### src/rtl/alu_seq.sv
// Multi-precision sequencer: feeds a wide operation through the shared 8-bit ALU
// one byte per cycle, LSB first, chaining the registered carry between slices.
module alu_seq #(
  parameter int BYTES = 4,
  parameter int W     = 8*BYTES
) (
  input  logic         clk,
  input  logic         rst,
  input  logic         start,
  input  logic [2:0]   oper,
  input  logic [W-1:0] a,
  input  logic [W-1:0] b,
  input  logic         c_in,
  output logic         ready,
  output logic         busy,
  output logic         done,
  output logic [W-1:0] result,
  output logic         c_out,
  output logic [2:0]   alu_oper,
  output logic [7:0]   alu_a,
  output logic [7:0]   alu_b,
  output logic         alu_c_in,
  input  logic [7:0]   alu_sum,
  input  logic         alu_c_out
);
  localparam int IW = (BYTES > 1) ? $clog2(BYTES) : 1;
  localparam logic [IW-1:0] LAST = IW'(BYTES-1);

  typedef enum logic [1:0] {S_IDLE, S_RUN, S_DONE} state_t;

  typedef struct packed {
    logic [2:0]   oper;
    logic [W-1:0] a;
    logic [W-1:0] b;
  } req_t;

  state_t        state_q, state_d;
  req_t          req_q, req_d;
  logic [IW-1:0] idx_q, idx_d;
  logic          carry_q, carry_d;
  logic [W-1:0]  result_q, result_d;
  logic          c_out_q, c_out_d;
  logic          ready_q, busy_q, done_q;

  always_comb begin
    state_d  = state_q;
    req_d    = req_q;
    idx_d    = idx_q;
    carry_d  = carry_q;
    result_d = result_q;
    c_out_d  = c_out_q;
    case (state_q)
      S_IDLE: begin
        if (start) begin
          req_d    = '{oper: oper, a: a, b: b};
          carry_d  = c_in;
          idx_d    = '0;
          result_d = '0;
          c_out_d  = 1'b0;
          state_d  = S_RUN;
        end
      end
      S_RUN: begin
        result_d[8*idx_q +: 8] = alu_sum;
        carry_d                = alu_c_out;
        if (idx_q == LAST) begin
          c_out_d = alu_c_out;
          state_d = S_DONE;
        end else begin
          idx_d = idx_q + 1'b1;
        end
      end
      S_DONE:  state_d = S_IDLE;
      default: state_d = S_IDLE;
    endcase
  end

  // Status flags are registered from the next state so they line up with state_q.
  always_ff @(posedge clk) begin
    if (rst) begin
      state_q  <= S_IDLE;
      req_q    <= '0;
      idx_q    <= '0;
      carry_q  <= 1'b0;
      result_q <= '0;
      c_out_q  <= 1'b0;
      ready_q  <= 1'b1;
      busy_q   <= 1'b0;
      done_q   <= 1'b0;
    end else begin
      state_q  <= state_d;
      req_q    <= req_d;
      idx_q    <= idx_d;
      carry_q  <= carry_d;
      result_q <= result_d;
      c_out_q  <= c_out_d;
      ready_q  <= (state_d == S_IDLE);
      busy_q   <= (state_d == S_RUN);
      done_q   <= (state_d == S_DONE);
    end
  end

  assign ready  = ready_q;
  assign busy   = busy_q;
  assign done   = done_q;
  assign result = result_q;
  assign c_out  = c_out_q;

  // ALU ports are quiet outside RUN so the shared ALU sees no stray activity.
  assign alu_oper = busy_q ? req_q.oper              : 3'b000;
  assign alu_a    = busy_q ? req_q.a[8*idx_q +: 8]   : 8'h00;
  assign alu_b    = busy_q ? req_q.b[8*idx_q +: 8]   : 8'h00;
  assign alu_c_in = busy_q ? carry_q                 : 1'b0;

endmodule

### config.mk
export PLATFORM = asap7
export DESIGN_NAME = alu_seq
export DESIGN_NICKNAME = d
export VERILOG_FILES = /design/src/rtl/alu_seq.sv
export SDC_FILE = /design/constraint.sdc
export NUM_CORES = 1
export LEC_CHECK = 0
export BUFFER_PORTS_ARGS = -buffer_cell BUFx2_ASAP7_75t_R
export CAP_MARGIN = 20
export CELL_PAD_IN_SITES_DETAIL_PLACEMENT = 0
export CELL_PAD_IN_SITES_GLOBAL_PLACEMENT = 2
export CORE_MARGIN = 0.5
export CORE_UTILIZATION = 37
export CORNER = TC
export DETAILED_ROUTE_END_ITERATION = 16
export PLACE_DENSITY_LB_ADDON = 0.1
export SLEW_MARGIN = 20
export SYNTH_ARGS = -nofsm -noshare
export SYNTH_HDL_FRONTEND = slang
export SYNTH_SLANG_ARGS = --single-unit
export TNS_END_PERCENT = 50
### constraint.sdc
# times in ps, capacitances in fF
create_clock -name clk -period 521 [get_ports clk]
set_clock_uncertainty 5 [all_clocks]
set_input_delay 104.2 -clock clk [delete_from_list [all_inputs] [get_ports clk]]
set_output_delay 104.2 -clock clk [all_outputs]
set_load 0.5 [all_outputs]
== After elaboration in Yosys (flattened, before gate mapping) ==
Index checks and enable logic that the tools add are counted.

* Register bits: 108
* Input port bits: 80
* Output and inout port bits: 56
* Logic and storage cells: 49

* Add/subtract/negate cells: 2
* Equality and inequality tests: 7
* Shift-type cells: 4
* Muxes and demuxes: 18
* Reduce and logical (&&, ||, !) cells: 7

{| class="wikitable"
|+ Operator list
! kind !! number
|-
| one-hot mux 32 bit (2 select lines) || 1
|-
| variable part select 32 x 6 -> 8 bit || 2
|-
| negator 5 -> 34 bit || 1
|-
| variable shift 8 x 34 -> 32 bit (first input constant) || 1
|-
| variable part select 8 x 34 -> 32 bit || 1
|-
| bitwise mux 32 bit || 1
|-
| 2-to-1 mux 32 bit || 1
|-
| 2-to-1 mux 8 bit || 2
|-
| 2-to-1 mux 2 bit || 4
|-
| one-hot mux 2 bit (2 select lines) || 2
|-
| != test 2 bit (second input constant) || 3
|-
| AND reduction 3 bit || 2
|-
| == test 2 x 1 -> 1 bit (second input constant) || 2
|-
| == test 2 bit (second input constant) || 2
|-
| zero test 2 bit || 2
|-
| 2-to-1 mux 1 bit || 4
|-
| one-hot mux 1 bit (2 select lines) || 2
|-
| AND reduction 2 bit || 2
|-
| 2-to-1 mux 3 bit || 1
|-
| adder 2 x 1 -> 2 bit (second input constant) || 1
|-
| nonzero test 2 bit || 1
|}

== Logic depth before layout (Yosys ltp) ==
* Depth after elaboration: 4
* Mapped depth: 7
* Depth with buffers taken out: 4

== Worst setup path after synthesis ==
OpenSTA, ideal clock, no wires.

* Path kind: register to output
* Start point: register idx_q[0]
* End point: output port alu_a[0]
* Arrival: 211.1 ps
* Data required time: 411.8 ps
* Slack: 200.7 ps
* Stages on the path, launching flop included: 7
* Path buffers: 3
* Cells stage by stage: DFFHQNx1 > BUFx3 > BUFx2 > BUFx3 > NAND2x1 > OA211x2 > OA21x2

* Longest elaborated chain between the ends: 2

{| class="wikitable"
|+ Ends and longest elaborated chain
! what !! RTL line !! source
|-
| from (decl) || 39 || <nowiki>logic [IW-1:0] idx_q, idx_d;</nowiki>
|-
| from (signal assigned) || 93 || <nowiki>idx_q <= idx_d;</nowiki>
|-
| variable part select 32 x 6 -> 8 bit || 111 || <nowiki>assign alu_a = busy_q ? req_q.a[8*idx_q +: 8] : 8'h00;</nowiki>
|-
| 2-to-1 mux 8 bit || 111 ||
|-
| to (decl) || 20 || <nowiki>output logic [7:0] alu_a,</nowiki>
|}

Every way passes these cells.

== Worst setup path after layout ==
* Start point: register idx_q[0]
* End point: output port alu_a[2]

The elaborated chain is that of the path after synthesis.

==> impl_metrics.json <==
{
  "run_status": "finished clean",
  "vias": 4891,
  "hold_viol": 0,
  "cp.arrival_ps": 335,
  "timing.rr.start": "state_q[0]$_SDFF_PP0_",
  "cts_buffer_depth": 2,
  "cap_violations": 0,
  "cts_max_level": 3,
  "final_util_pct": 44.8,
  "ys_seq_area_share_pct": 46.1,
  "syn2layout_area_growth_pct": 18.2,
  "route.m3.wl_um": 641,
  "avgSynthCellArea_um2": 0.132,
  "fill_cells": 949,
  "drc": 0,
  "setup_violations": 0,
  "die_h_um": 14.5,
  "finalMaxSlewViolations": 0,
  "grt_pass1_vias": 4670,
  "drt_first_pass_iters": 4,
  "wl_m2_um": 617,
  "grtUsageTotal_pct": 8.62,
  "start_util_pct": 37.9,
  "yosysTopAreaCell": "DFFHQNx1",
  "end_kind": "output pin",
  "core-area_um2": 177,
  "worstSetupPathType": "flop to output pin",
  "worst_slew_pin_slew_ps": 227,
  "pre_cts_slack_ps": 156,
  "routed_wl_um": 1470,
  "min_period_ps": 444,
  "cts-hold-fix-buffers": 0,
  "crit_fanout": 50,
  "crit_start": "idx_q[0]$_SDFFE_PP0P_",
  "numCtsBuffers": 9,
  "wire_per_inst_um": 2.04,
  "ys_warn_count": 1,
  "grt_pass1_wl_um": 2280,
  "route.m4.wl_um": 140,
  "drive_above_1_share_pct": 51.6,
  "via_per_inst": 6.79,
  "max_freq_mhz": 2250,
  "start_kind": "flop",
  "clock_latency_ps": 68,
  "die_area_um2": 209,
  "grt-ovfl-total": 0,
  "most-common-layout-cells": "BUFx2 (135), DFFHQNx1 (105), OA211x2 (99)",
  "worstHoldStart": "rst",
  "pin_count": 136,
  "post_cts.repair.setup_buffers": 0,
  "synth_area_um2": 67.1,
  "reg2reg_slack_ps": 171,
  "syn_inst": 508,
  "synth_top_area_share_pct": 46.1,
  "netlist-cell-type-count": 20,
  "p_per_area_nw_per_um2": 6390,
  "drt_iter0_drc": 150,
  "core.rowCount": 49,
  "cts_root_buffer": "BUFx4",
  "leakage_uw": 0.0694,
  "final_common_cell": "BUFx2",
  "clkSinkCount": 106,
  "rsz0062_at_grt": "no",
  "dp_hpwl_um": 1020,
  "synth_area_leaders": "DFFHQNx1 (46%), OA211x2 (17%), NAND2x1 (9.0%)",
  "n_antenna_cell": 0,
  "relSlewSlack_pct": 29.0,
  "hp-class": "input pin to flop",
  "synth_seq_cells": 106,
  "cp.required_ps": 412,
  "die_w_um": 14.5,
  "tns_ps": 0,
  "synth_nets": 588,
  "fin_nets": 697,
  "ir_drop_v": 0.00175,
  "timing.final.crit_share_pct": 85.2,
  "gp_congestion": 0.553,
  "power.total_uw": 507,
  "cts_tree": "built",
  "path_clk_slew_ps": 33,
  "final_antenna_net_count": 0,
  "io_buffers": 135,
  "hold_slack_ps": 46.3,
  "cts-resized-gates": 0,
  "grt_max_degree": 77,
  "setup_slack_ps": 77.2
}
## layout make-up
type,count,area (um^2),share of cell area (%)
Sequential cell,106,30.9,39.0
Multi-Input combinational cell,287,29.3,37.0
Clock inverter,6,1.09,1.38
Clock buffer,10,1.36,1.71
Tap cell,98,2.86,3.60
Timing Repair Buffer,141,10.5,13.3
Inverter,72,3.22,4.06
## layer usage
layer | GRT usage [%] | vias up | part of all wire [%]
M1 | - | 1963 | -
M2 | 20.0 | 2589 | 42
M3 | 15.3 | 257 | 44
M4 | 3.80 | 82 | 9.5
M5 | 3.55 | 0 | 4.6
M6 | 0 | 0 | 0
M7 | 0 | - | 0
## worst max-delay path, cell delays in order, from the launching register on
cell and delay [ps]:
DFFHQNx2 103, BUFx6f 56, NAND2x1 15, OA211x2 37
OA21x2 24, BUFx2 18
## worst paths after layout
kind | to | cells past startpoint
max | alu_a[2] | 5
min reg2reg | result[3]$_SDFFE_PP0P_ | 2
max reg2reg | req_q[58]$_SDFFE_PP0P_ | 5
min | idx_q[1]$_SDFFE_PP0P_ | 2
## cell usage after synthesis, drive strengths merged
library cell	number
DFFHQN	106
OA211	99
INV	72
NAND2	69
BUF	43
OR2	33
AO32	32
OA21	19
NOR2	11
AND2	9
AND3	5
AND4	3
AO21	3
OR3	2
AND5	1
AOI21	1
## state kept, by name (all words and copies together), names as in the netlist
signal and flops:
c_out 1, carry_q 1, idx_q 2, ready 1, req_q 67, result 32
state_q 2
## power by group
part	switching (uW)	internal, uW
sequential	10.2	258
clock	90.2	58.8
combinational	40.8	48.8
## stage by stage
step / cell area [um^2] / std cells
detailed placement: 76.9 / 704
CTS: 79.3 / 720
global placement: 76.9 / 704
global route: 79.3 / 720
finish: 79.3 / 720
floorplan: 67.1 / 508
## cell families after synthesis
family	share of synthesized area (%)
simple gates	17.5
compound gates	26.2
buf+inv	10.2
flops	46.1
Note: power is estimated with default switching activity, not from simulation.
